[config.mk]
export PLATFORM = ihp-sg13g2
export DESIGN_NAME = wb_epbuf_wide_flat
export DESIGN_NICKNAME = d
export VERILOG_FILES = /design/src/rtl/wb_epbuf_wide_if.sv /design/src/rtl/wb_epbuf_wide.sv /design/src/flat_wrapper.sv
export SDC_FILE = /design/constraint.sdc
export NUM_CORES = 1
export LEC_CHECK = 0
export ABC_AREA = 1
export BUFFER_PORTS_ARGS = -buffer_cell sg13g2_buf_4
export CELL_PAD_IN_SITES_DETAIL_PLACEMENT = 0
export CELL_PAD_IN_SITES_GLOBAL_PLACEMENT = 1
export CORE_AREA = 24 24 163 111
export CTS_CLUSTER_DIAMETER = 120
export DETAILED_ROUTE_END_ITERATION = 16
export DIE_AREA = 0 0 187 135
export GPL_TIMING_DRIVEN = 0
export PLACE_DENSITY_LB_ADDON = 0.1
export RECOVER_POWER = 100
export SYNTH_ARGS = -nofsm -noshare
export SYNTH_HDL_FRONTEND = slang
export SYNTH_SLANG_ARGS = --single-unit
[constraint.sdc]
create_clock -name clk -period 0.9 [get_ports clk]
set_clock_uncertainty 0.1 [all_clocks]
set_input_delay 0.09 -clock clk [delete_from_list [all_inputs] [get_ports clk]]
set_output_delay 0.09 -clock clk [all_outputs]
set_load 0.03 [all_outputs]
[src/rtl/wb_epbuf_wide_if.sv]
// Wishbone-side bus bundle for wb_epbuf_wide.
// wb_err exists only when WB_EPBUF_ERR_EN is defined.
interface wb_epbuf_wide_if #(
  parameter int WB_DW = 32,
  parameter int AW    = 7
);
  logic [AW-1:0]      wb_addr;
  logic [WB_DW-1:0]   wb_wdata;
  logic [WB_DW/8-1:0] wb_wmsk;
  logic               wb_we;
  logic               wb_cyc;
  logic [WB_DW-1:0]   wb_rdata;
  logic               wb_ack;
`ifdef WB_EPBUF_ERR_EN
  logic               wb_err;
`endif

  modport master (
    output wb_addr, wb_wdata, wb_wmsk, wb_we, wb_cyc,
`ifdef WB_EPBUF_ERR_EN
    input  wb_err,
`endif
    input  wb_rdata, wb_ack
  );

  modport slave (
    input  wb_addr, wb_wdata, wb_wmsk, wb_we, wb_cyc,
`ifdef WB_EPBUF_ERR_EN
    output wb_err,
`endif
    output wb_rdata, wb_ack
  );
endinterface

[src/rtl/wb_epbuf_wide.sv]
// Wide Wishbone word to narrow EP buffer bridge: each WB access becomes R sequential EP beats.
// Optional WB_EPBUF_ERR_EN: out-of-range word addresses (>= DEPTH) answer with wb_err instead.
module wb_epbuf_wide #(
  parameter int WB_DW  = 32,
  parameter int EP_DW  = 16,
  parameter int AW     = 7,
  parameter int DEPTH  = 2**AW,
  localparam int R     = WB_DW / EP_DW,
  localparam int LR    = $clog2(R),
  localparam int EP_MW = EP_DW / 8
) (
  input  logic             clk,
  input  logic             rst_n,
  wb_epbuf_wide_if.slave   wb,
  output logic [AW+LR-1:0] ep_tx_addr_0,
  output logic [EP_DW-1:0] ep_tx_data_0,
  output logic [EP_MW-1:0] ep_tx_wmsk_0,
  output logic             ep_tx_we_0,
  output logic [AW+LR-1:0] ep_rx_addr_0,
  input  logic [EP_DW-1:0] ep_rx_data_1,
  output logic             ep_rx_re_0
);

  if (!((WB_DW == 32 || WB_DW == 64) && (EP_DW == 8 || EP_DW == 16))
      || DEPTH < 1 || DEPTH > 2**AW) begin : g_bad_cfg
    $error("wb_epbuf_wide: unsupported WB_DW/EP_DW/DEPTH combination");
  end

  typedef enum logic [1:0] {IDLE, XFER, FLUSH, ACK} state_t;

  localparam logic [LR-1:0] K_LAST = LR'(R - 1);

  state_t           state_q, state_d;
  logic [LR-1:0]    k_q, k_d;
  logic [WB_DW-1:0] rdata_q;
  logic             cap_en;
  logic [LR-1:0]    cap_slot;

`ifdef WB_EPBUF_ERR_EN
  logic err_q, err_d;
  logic oor;

  assign oor = {1'b0, wb.wb_addr} >= (AW+1)'(DEPTH);
`endif

  // State register
  always_ff @(posedge clk or negedge rst_n) begin
    if (!rst_n) begin
      state_q <= IDLE;
      k_q     <= '0;
`ifdef WB_EPBUF_ERR_EN
      err_q   <= 1'b0;
`endif
    end else begin
      state_q <= state_d;
      k_q     <= k_d;
`ifdef WB_EPBUF_ERR_EN
      err_q   <= err_d;
`endif
    end
  end

  // Next-state logic
  always_comb begin
    state_d = state_q;
    k_d     = k_q;
`ifdef WB_EPBUF_ERR_EN
    err_d   = err_q;
`endif
    unique case (state_q)
      IDLE: begin
        k_d = '0;
        if (wb.wb_cyc) begin
`ifdef WB_EPBUF_ERR_EN
          err_d   = oor;
          state_d = oor ? ACK : XFER;
`else
          state_d = XFER;
`endif
        end
      end
      XFER: begin
        if (!wb.wb_cyc) begin
          state_d = IDLE;
          k_d     = '0;
        end else if (k_q == K_LAST) begin
          state_d = wb.wb_we ? ACK : FLUSH;
          k_d     = '0;
        end else begin
          k_d = k_q + LR'(1);
        end
      end
      FLUSH:   state_d = wb.wb_cyc ? ACK : IDLE;
      ACK:     state_d = IDLE;
      default: state_d = IDLE;
    endcase
  end

  // Read data lags its address by one cycle, so beat k lands on slot k-1; the last one lands in FLUSH.
  always_comb begin
    cap_en   = ((state_q == XFER) && !wb.wb_we && (k_q != '0)) || (state_q == FLUSH);
    cap_slot = (state_q == FLUSH) ? K_LAST : k_q - LR'(1);
  end

  always_ff @(posedge clk or negedge rst_n) begin
    if (!rst_n) begin
      rdata_q <= '0;
    end else if (cap_en) begin
      rdata_q[EP_DW*int'(cap_slot) +: EP_DW] <= ep_rx_data_1;
    end
  end

  assign wb.wb_rdata = rdata_q;

  // Output logic
  always_comb begin
    ep_tx_addr_0 = '0;
    ep_tx_data_0 = '0;
    ep_tx_wmsk_0 = '0;
    ep_tx_we_0   = 1'b0;
    ep_rx_addr_0 = '0;
    ep_rx_re_0   = 1'b0;
    wb.wb_ack    = 1'b0;
`ifdef WB_EPBUF_ERR_EN
    wb.wb_err    = 1'b0;
`endif
    if (state_q == XFER) begin
      if (wb.wb_we) begin
        ep_tx_we_0   = 1'b1;
        ep_tx_addr_0 = {wb.wb_addr, k_q};
        ep_tx_data_0 = wb.wb_wdata[EP_DW*int'(k_q) +: EP_DW];
        ep_tx_wmsk_0 = wb.wb_wmsk[EP_MW*int'(k_q) +: EP_MW];
      end else begin
        ep_rx_re_0   = 1'b1;
        ep_rx_addr_0 = {wb.wb_addr, k_q};
      end
    end
    if (state_q == ACK) begin
`ifdef WB_EPBUF_ERR_EN
      wb.wb_ack = !err_q;
      wb.wb_err = err_q;
`else
      wb.wb_ack = 1'b1;
`endif
    end
  end

endmodule

[src/flat_wrapper.sv]
// flat-port wrapper written by rule: the top's interface ports become plain ports
module wb_epbuf_wide_flat 
#(
  parameter int WB_DW  = 32,
  parameter int EP_DW  = 16,
  parameter int AW     = 7,
  parameter int DEPTH  = 2**AW,
  localparam int R     = WB_DW / EP_DW,
  localparam int LR    = $clog2(R),
  localparam int EP_MW = EP_DW / 8
)
  (clk, rst_n, ep_tx_addr_0, ep_tx_data_0, ep_tx_wmsk_0, ep_tx_we_0, ep_rx_addr_0, ep_rx_data_1, ep_rx_re_0, wb_wb_addr, wb_wb_wdata, wb_wb_wmsk, wb_wb_we, wb_wb_cyc, wb_wb_rdata, wb_wb_ack);
  wb_epbuf_wide_if #(.WB_DW(WB_DW), .AW(AW)) wb_i ();
  input  logic clk;
  input  logic rst_n;
  output logic [AW+LR-1:0] ep_tx_addr_0;
  output logic [EP_DW-1:0] ep_tx_data_0;
  output logic [EP_MW-1:0] ep_tx_wmsk_0;
  output logic ep_tx_we_0;
  output logic [AW+LR-1:0] ep_rx_addr_0;
  input  logic [EP_DW-1:0] ep_rx_data_1;
  output logic ep_rx_re_0;
  input wire logic [$bits(wb_i.wb_addr)-1:0] wb_wb_addr;
  input wire logic [$bits(wb_i.wb_wdata)-1:0] wb_wb_wdata;
  input wire logic [$bits(wb_i.wb_wmsk)-1:0] wb_wb_wmsk;
  input wire logic [$bits(wb_i.wb_we)-1:0] wb_wb_we;
  input wire logic [$bits(wb_i.wb_cyc)-1:0] wb_wb_cyc;
  output wire logic [$bits(wb_i.wb_rdata)-1:0] wb_wb_rdata;
  output wire logic [$bits(wb_i.wb_ack)-1:0] wb_wb_ack;
  assign wb_i.wb_addr = wb_wb_addr;
  assign wb_i.wb_wdata = wb_wb_wdata;
  assign wb_i.wb_wmsk = wb_wb_wmsk;
  assign wb_i.wb_we = wb_wb_we;
  assign wb_i.wb_cyc = wb_wb_cyc;
  assign wb_wb_rdata = wb_i.wb_rdata;
  assign wb_wb_ack = wb_i.wb_ack;
  wb_epbuf_wide #(.WB_DW(WB_DW), .EP_DW(EP_DW), .AW(AW), .DEPTH(DEPTH)) u_core (.clk(clk), .rst_n(rst_n), .wb(wb_i), .ep_tx_addr_0(ep_tx_addr_0), .ep_tx_data_0(ep_tx_data_0), .ep_tx_wmsk_0(ep_tx_wmsk_0), .ep_tx_we_0(ep_tx_we_0), .ep_rx_addr_0(ep_rx_addr_0), .ep_rx_data_1(ep_rx_data_1), .ep_rx_re_0(ep_rx_re_0));
endmodule
==> flow_summary_export.csv, run 1 <==
group,metric,value,unit
worst_setup_path,reg2reg_depth,9,
sta,hold_violations,0,
sta,rsz0062_at_grt,"true",
cts,cts_tree,"done",
detailed_routing,dr.first_iter.drc_count,98,
synthesis,synth_area,3270,sq um
min_path,hp-start,"ep_rx_data_1[5]",
grt,grt_pass1_vias,2259,
synthesis,ys_warn_count,1,
worst_setup_path,timing.rr.end,"u_core.wb.wb_rdata[9]",
final_layout,syn_to_final_growth,114,%
die,core,11500,sq um
synthesis,synthXorXnorAreaFrac,0,%
pwr,swShare,30.5,%
worst_setup_path,crit_fanout,8,
grt,grt_start_max_net_pins,9,
sta,fin_crit_sh,129,%
min_path,min_path_cells,3,
synthesis,synth_comb_area_leader,"simple AND/OR/NAND/NOR gates",
sta,drv_fanout,0,
synthesis,yosys_register_bits,35,
synthesis,synth_compound_area_share,5.82,%
outcome,violations,"negative setup slack",
final_layout,multi_input_area,1520,sq um
pwr,p_switching,2.29,mW
cts,root_buffer,"buf_8",
grt,grtUsageTotal,6.41,%
synthesis,synth-simple-area-share,25.7,%
worst_setup_path,path_class,"reg2out",
worst_setup_path,r2r-start,"u_core.state_q[0]",
die,tapCellCount,0,
cts,cts.sinks,35,
synthesis,synthCells,210,
pwr,p_comb_share,39.3,%
final_layout,layout-drive-gt1-share,49.0,%
detailed_routing,wl,12100,microns
detailed_routing,dr.pass1.iters,4,
placed_design,numPortBuffers,131,
cts,htreeDepth,3,
final_layout,fin_cells,416,
worst_setup_path,startpoint_type,"register",
sta,clock.fmax,0.863,GHz
sta,setup_viol,84,
pwr,leakage,373,nW
placed_design,preCtsSetupSlack,-0.398,ns
grt,grt_pass1_wl,17500,microns
worst_setup_path,rrSetupSlack,-0.22,ns
sta,timing.slew.headroom,91.1,%
outcome,status,"finished, violations left",
synthesis,synth.mux.area_fraction,8.87,%
cts,clk_pin_slew_worst_paths,0.03,ns
detailed_routing,ant_nets,0,
die,rows,22,
pwr,p_per_area,1070,nW/um^2
worst_setup_path,worstSetupEndpointType,"output port",
cts,numCtsBuffers,9,
detailed_routing,vias,2045,
synthesis,yosysSeqAreaShare,52.4,%
final_layout,nFillCells,589,
min_path,hp-class,"in2reg",
worst_setup_path,worstPathRequired,0.71,ns
grt,grt-ovfl-total,0,
sta,fin_crit,1.16,ns
grt,antenna_found_initial,0,
die,die-height,135,microns
die,die_width,187,microns
final_layout,fin_util,60.8,%
synthesis,yosysUniqueCellTypes,17,
sta,worstMarginPinSlew,0.224,ns
pwr,ir_drop,0.0155,V
placed_design,place.gp.congestion,0.549,
final_layout,regArea,1720,sq um
min_path,hold_path_end,"u_core.wb.wb_rdata[5]",
job,drv_cap,0,
die,start_util,28.4,%
synthesis,syn_area_per_cell,15.6,sq um
cts,clk_latency,0.17,ns
pwr,p_int,5.22,mW
sta,finalWorstSetupSlack,-0.259,ns
sta,slew_viol_final,0,
final_layout,final_nets,474,
detailed_routing,post_drt_wl_per_cell,29.0,microns
detailed_routing,via_per_inst,4.92,
final_layout,antenna-diode-count,0,
placed_design,dp_hpwl,9420,microns
die,fp.dieArea,25200,sq um
final_layout,final_common_cell,"buf_4",
cts,clock_path_buffers,2,
worst_setup_path,crit_arrival,0.97,ns
die,ioPinCount,132,
synthesis,synthesis.nets,273,
pwr,clock_power_share,16.3,%
detailed_routing,drc,0,
placed_design,placed_cells,360,
final_layout,layout_common_cells,"68 x buf_4, 62 x buf_8, 60 x nand2_1",
pwr,seqPwrFrac,44.5,%
pwr,totalPowerFinal,7.52,mW
critical path, cell delays in order, from the launching register on:
cell	delay [ns]
dfrbpq_2	0.20
inv_4	0.03
nor2_2	0.07
nand2_2	0.07
buf_8	0.09
buf_8	0.08
buf_16	0.08
nor2_2	0.07
buf_8	0.09
sequential cells by signal (all words and copies together) (netlist names):
signal and count:
u_core.k_q 1, u_core.wb.wb_rdata 32, u_core.state_q 2
power by group through the flow:
stage	Combinational, mW	Clock [mW]	Sequential [mW]
after detailed placement	2.77	0	3.38
after floorplan	0.678	0	3.98
final	2.95	1.22	3.34
after global placement	2.72	0	3.38
after CTS	3.35	1.24	3.39
after global routing	3.16	1.31	3.41
kinds of logic (layout without fill, tap and decap cells):
| family | count (synthesis) | after routing |
|---|---|---|
| simple gates | 109 | 109 |
| flops | 35 | 35 |
| buf+inv | 29 | 235 |
| compound gates | 21 | 21 |
| mux | 16 | 16 |
metrics by stage:
step           setup TNS, ns  hold slack (ns)  area, sq um
2_1_floorplan          -1.15           0.0694         3280
3_3_place_gp           -7.95            0.144         5180
3_5_place_dp          -20.37            0.143         5320
4_1_cts               -10.81          0.00210         7020
5_1_grt               -17.55          0.00661         7010
6_report              -12.75          0.00702         7010
cell usage after synthesis:
library cell | number | area share [%]
mux2_1 | 16 | 8.9
a21oi_1 | 19 | 5.3
inv_1 | 14 | 2.3
buf_4 | 3 | 1.3
inv_2 | 1 | 0.22
nand2_1 | 73 | 16
o21ai_1 | 2 | 0.55
nand3_1 | 18 | 5.0
buf_8 | 1 | 0.72
nand2_2 | 1 | 0.33
nor2_1 | 15 | 3.3
nor3_2 | 1 | 0.50
nor2_2 | 1 | 0.33
inv_4 | 1 | 0.33
dfrbpq_1 | 35 | 52
buf_1 | 3 | 0.67
buf_2 | 6 | 1.7
worst max path at each step:
stage	from	end	slack, ns	depth (start not counted)
after floorplan	u_core.state_q[0]	ep_tx_data_0[10]	-0.05	5
after global placement	u_core.state_q[0]	ep_tx_data_0[6]	-0.19	6
after detailed placement	u_core.state_q[0]	ep_tx_data_0[14]	-0.40	8
after CTS	u_core.state_q[0]	ep_tx_data_0[14]	-0.26	8
after global routing	u_core.state_q[0]	ep_rx_addr_0[6]	-0.31	7
final	u_core.state_q[0]	ep_tx_addr_0[4]	-0.26	8
area by class of cell:
type                    count  area share [%]
multi-input cells         146            21.7
repair buffers            191            44.8
plain buffers              12            3.65
clock inverters             5           0.388
clock buffers              11            3.23
inverters                  16            1.73
flip-flops and latches     35            24.5
timing repair:
action,in CTS,in global routing
gates resized for setup,151,18
pin swaps,17,12
setup endpoints to repair,78,72
setup buffers,28,9
hold endpoints to repair,15,0
hold buffers,14,0
layer usage:
metal | vias to the layer above | GRT usage, % | wire [microns]
Metal1 | 1114 | - | -
Metal2 | 922 | 16.1 | 6780
Metal3 | 9 | 10.2 | 5270
Metal4 | 0 | 0 | 20
Metal5 | - | 0 | 0
Note: power is estimated with default switching activity, not from simulation.
==> run 2: changes to the inputs <==
ABC_AREA = default   (was 1)
CORE_AREA = 24 24 161 110   (was 24 24 163 111)
DIE_AREA = 0 0 185 134   (was 0 0 187 135)
clock period = 1.06 ns   (was 0.9 ns; I/O delays follow)
==> flow_summary_export.csv, run 2 <==
group,metric,value,unit
final_layout,fin_cells,356,
synthesis,synthTopCellsByArea,"dfrbpq_1 53%, mux2_1 18%, a21oi_1 5.4%",
worst_setup_path,reg2reg_depth,7,
detailed_routing,wl,10900,microns
grt,grt-ovfl-total,0,
worst_setup_path,rrSetupSlack,-0.07,ns
synthesis,syn_area_per_cell,19.7,sq um
worst_setup_path,timing.rr.end,"u_core.wb.wb_rdata[7]",
final_layout,regArea,1720,sq um
placed_design,place.gp.congestion,0.593,
synthesis,yosysUniqueCellTypes,19,
die,die_width,185,microns
final_layout,nFillCells,623,
detailed_routing,dr.first_iter.drc_count,42,
cts,clk_latency,0.23,ns
sta,slew_viol_final,0,
grt,use_metal4,0,%
worst_setup_path,crit_buf_inv,4,
placed_design,placed_cells,307,
synthesis,synth_commonest_cells,"35 x dfrbpq_1, 32 x mux2_1, 19 x a21oi_1, 18 x nor2_1, 18 x nor2b_1",
sta,setup_viol,54,
sta,hold_violations,0,
final_layout,layout_common_cells,"81 x buf_4, 47 x buf_1, 36 x buf_8",
die,tapCellCount,0,
die,core,11400,sq um
worst_setup_path,worstPathRequired,0.85,ns
worst_setup_path,worstSetupEndpointType,"output port",
grt,metal2_usage,14.5,%
cts,root_buffer,"buf_4",
pwr,p_per_area,748,nW/um^2
cts,cts_tree,"done",
synthesis,synthesis.nets,226,
sta,fin_crit,1.26,ns
detailed_routing,dr.pass1.iters,2,
synthesis,synth_flop_cell,"dfrbpq_1",
sta,timing.slew.headroom,91.3,%
sta,clock.fmax,0.792,GHz
placed_design,preCtsSetupSlack,-0.344,ns
worst_setup_path,worstPathCellList,"nor2b_2 > nand2_2 > buf_8 > buf_16 > buf_16 > nor2_2 > buf_8",
final_layout,final_common_cell,"buf_4",
synthesis,ys_warn_count,1,
min_path,hp-start,"wb_wb_we",
cts,numCtsBuffers,9,
sta,drv_fanout,0,
detailed_routing,post_drt_wl_per_cell,30.7,microns
grt,antenna_found_initial,0,
worst_setup_path,cp_slowest_cell,"dfrbpq_2",
synthesis,synthCells,163,
min_path,hold_path_end,"u_core.state_q[0]",
worst_setup_path,crit_fanout,8,
final_layout,final_nets,416,
placed_design,dp_hpwl,8750,microns
grt,grt_pass1_vias,1963,
grt,grt_start_max_net_pins,9,
grt,grtUsageTotal,5.89,%
cts,clock_path_buffers,2,
worst_setup_path,slowest_delay,0.19,ns
detailed_routing,drc,0,
min_path,hp-class,"in2reg",
job,drv_cap,0,
synthesis,yosys_register_bits,35,
die,rows,22,
synthesis,yosysMostFrequentCell,"dfrbpq_1",
pwr,ir_drop,0.0201,V
worst_setup_path,crit_arrival,1.06,ns
pwr,leakage,392,nW
sta,fin_crit_sh,119,%
outcome,violations,"negative setup slack",
worst_setup_path,path_class,"reg2out",
sta,worstMarginPinSlew,0.217,ns
detailed_routing,via_per_inst,4.91,
min_path,min_path_cells,4,
final_layout,largest_reg_flops,32,
sta,finalWorstSetupSlack,-0.203,ns
grt,grtUsagemetal3,9.64,%
detailed_routing,vias,1747,
detailed_routing,ant_nets,0,
die,die-height,134,microns
worst_setup_path,r2r-start,"u_core.k_q",
cts,cts.sinks,35,
die,fp.dieArea,24800,sq um
cts,clk_pin_slew_worst_paths,0.04,ns
sta,rsz0062_at_grt,"true",
grt,grt_pass1_wl,15400,microns
final_layout,syn_to_final_growth,96.2,%
sta,setup_tns,-6.69,ns
die,ioPinCount,132,
worst_setup_path,startpoint_type,"register",
final_layout,layout-drive-gt1-share,44.4,%
synthesis,yosys.area.top_type_share,53.5,%
final_layout,multi_input_area,1370,sq um
cts,htreeDepth,3,
synthesis,yosysSeqAreaShare,53.5,%
final_layout,antenna-diode-count,0,
worst_setup_path,critPathTopFamily,"buffers and inverters",
die,start_util,28.2,%
outcome,status,"finished, violations left",
synthesis,synth_area,3210,sq um
grt,grt.busiest_layer,"Metal2",
placed_design,numPortBuffers,131,
synthesis,synth_top_area_cell,"dfrbpq_1",
==> run 2: cell count changes after synthesis, sizes merged, moves of 3 or more <==
cell,before,now
nor2b,0,21
and2,0,16
mux2,16,32
nand3,18,0
buf,13,10
nand2,74,5
inv,16,3
==> run 2: power breakdown <==
part,switching [mW],internal (mW)
registers,0.135,2.36
logic,0.831,0.737
clock network,0.317,0.325
==> run 2: kinds of logic after synthesis <==
kind of cell / count (synthesis) / share of synthesized area (%)
and+or+nand+nor: 62 / 16.9
DFF: 35 / 53.5
muxes: 32 / 18.1
AOI/OAI and AO/OA: 21 / 5.94
buffers and inverters: 13 / 5.55
==> run 2: how the worst max path moves through the flow <==
stage	from	to	slack (ns)	cells past startpoint
after floorplan	u_core.state_q[0]	ep_tx_data_0[10]	0.02	4
after global placement	u_core.state_q[0]	ep_tx_addr_0[4]	-0.11	5
after detailed placement	u_core.state_q[0]	ep_tx_data_0[13]	-0.34	7
after CTS	u_core.state_q[0]	ep_rx_addr_0[3]	-0.22	5
after global routing	u_core.state_q[0]	ep_tx_data_0[9]	-0.31	7
final	u_core.state_q[0]	ep_tx_wmsk_0[0]	-0.20	7
==> run 2: repair_timing <==
action / CTS / global route
setup endpoints to repair: 51 / 62
resized for setup: 96 / 15
hold buffers: 18 / 0
pin swaps: 26 / 1
gates cloned: 0 / 0
setup buffers: 15 / 6
endpoints found under the hold margin: 36 / 0
==> run 2: area by class of cell <==
cell class                      instances  area share (%)
Buffer                                  9            2.94
Clock buffer                            9            2.08
Clock inverter                          5           0.433
Inverter                                3           0.663
Multi-Input combinational cell        115            21.8
Sequential cell                        35            27.3
Timing Repair Buffer                  180            44.8
==> run 2: worst register-to-register path: stages, from the launching register on <==
cell and delay (ns):
dfrbpq_1 0.19, buf_8 0.08, nor2b_1 0.14, nand2_2 0.12
buf_16 0.10, buf_16 0.07, buf_16 0.08, mux2_1 0.13
==> run 2: metal layers <==
| metal | routed length [microns] | part of all wire, % |
|---|---|---|
| Metal5 | 0 | 0 |
| Metal4 | 16 | 0.15 |
| Metal3 | 4900 | 45 |
| Metal2 | 6010 | 55 |
==> run 2: stage by stage <==
step | utilization [%] | hold WS, ns | power (mW) | area (sq um)
6_report | 55.3 | 0.126 | 4.70 | 6290
4_1_cts | 56.7 | 0.0664 | 5.04 | 6450
3_5_place_dp | 45.7 | 0.164 | 4.19 | 5200
5_1_grt | 55.3 | 0.118 | 4.93 | 6290
2_1_floorplan | - | 0.0854 | 3.30 | 3210
3_3_place_gp | 44.9 | 0.163 | 4.17 | 5110
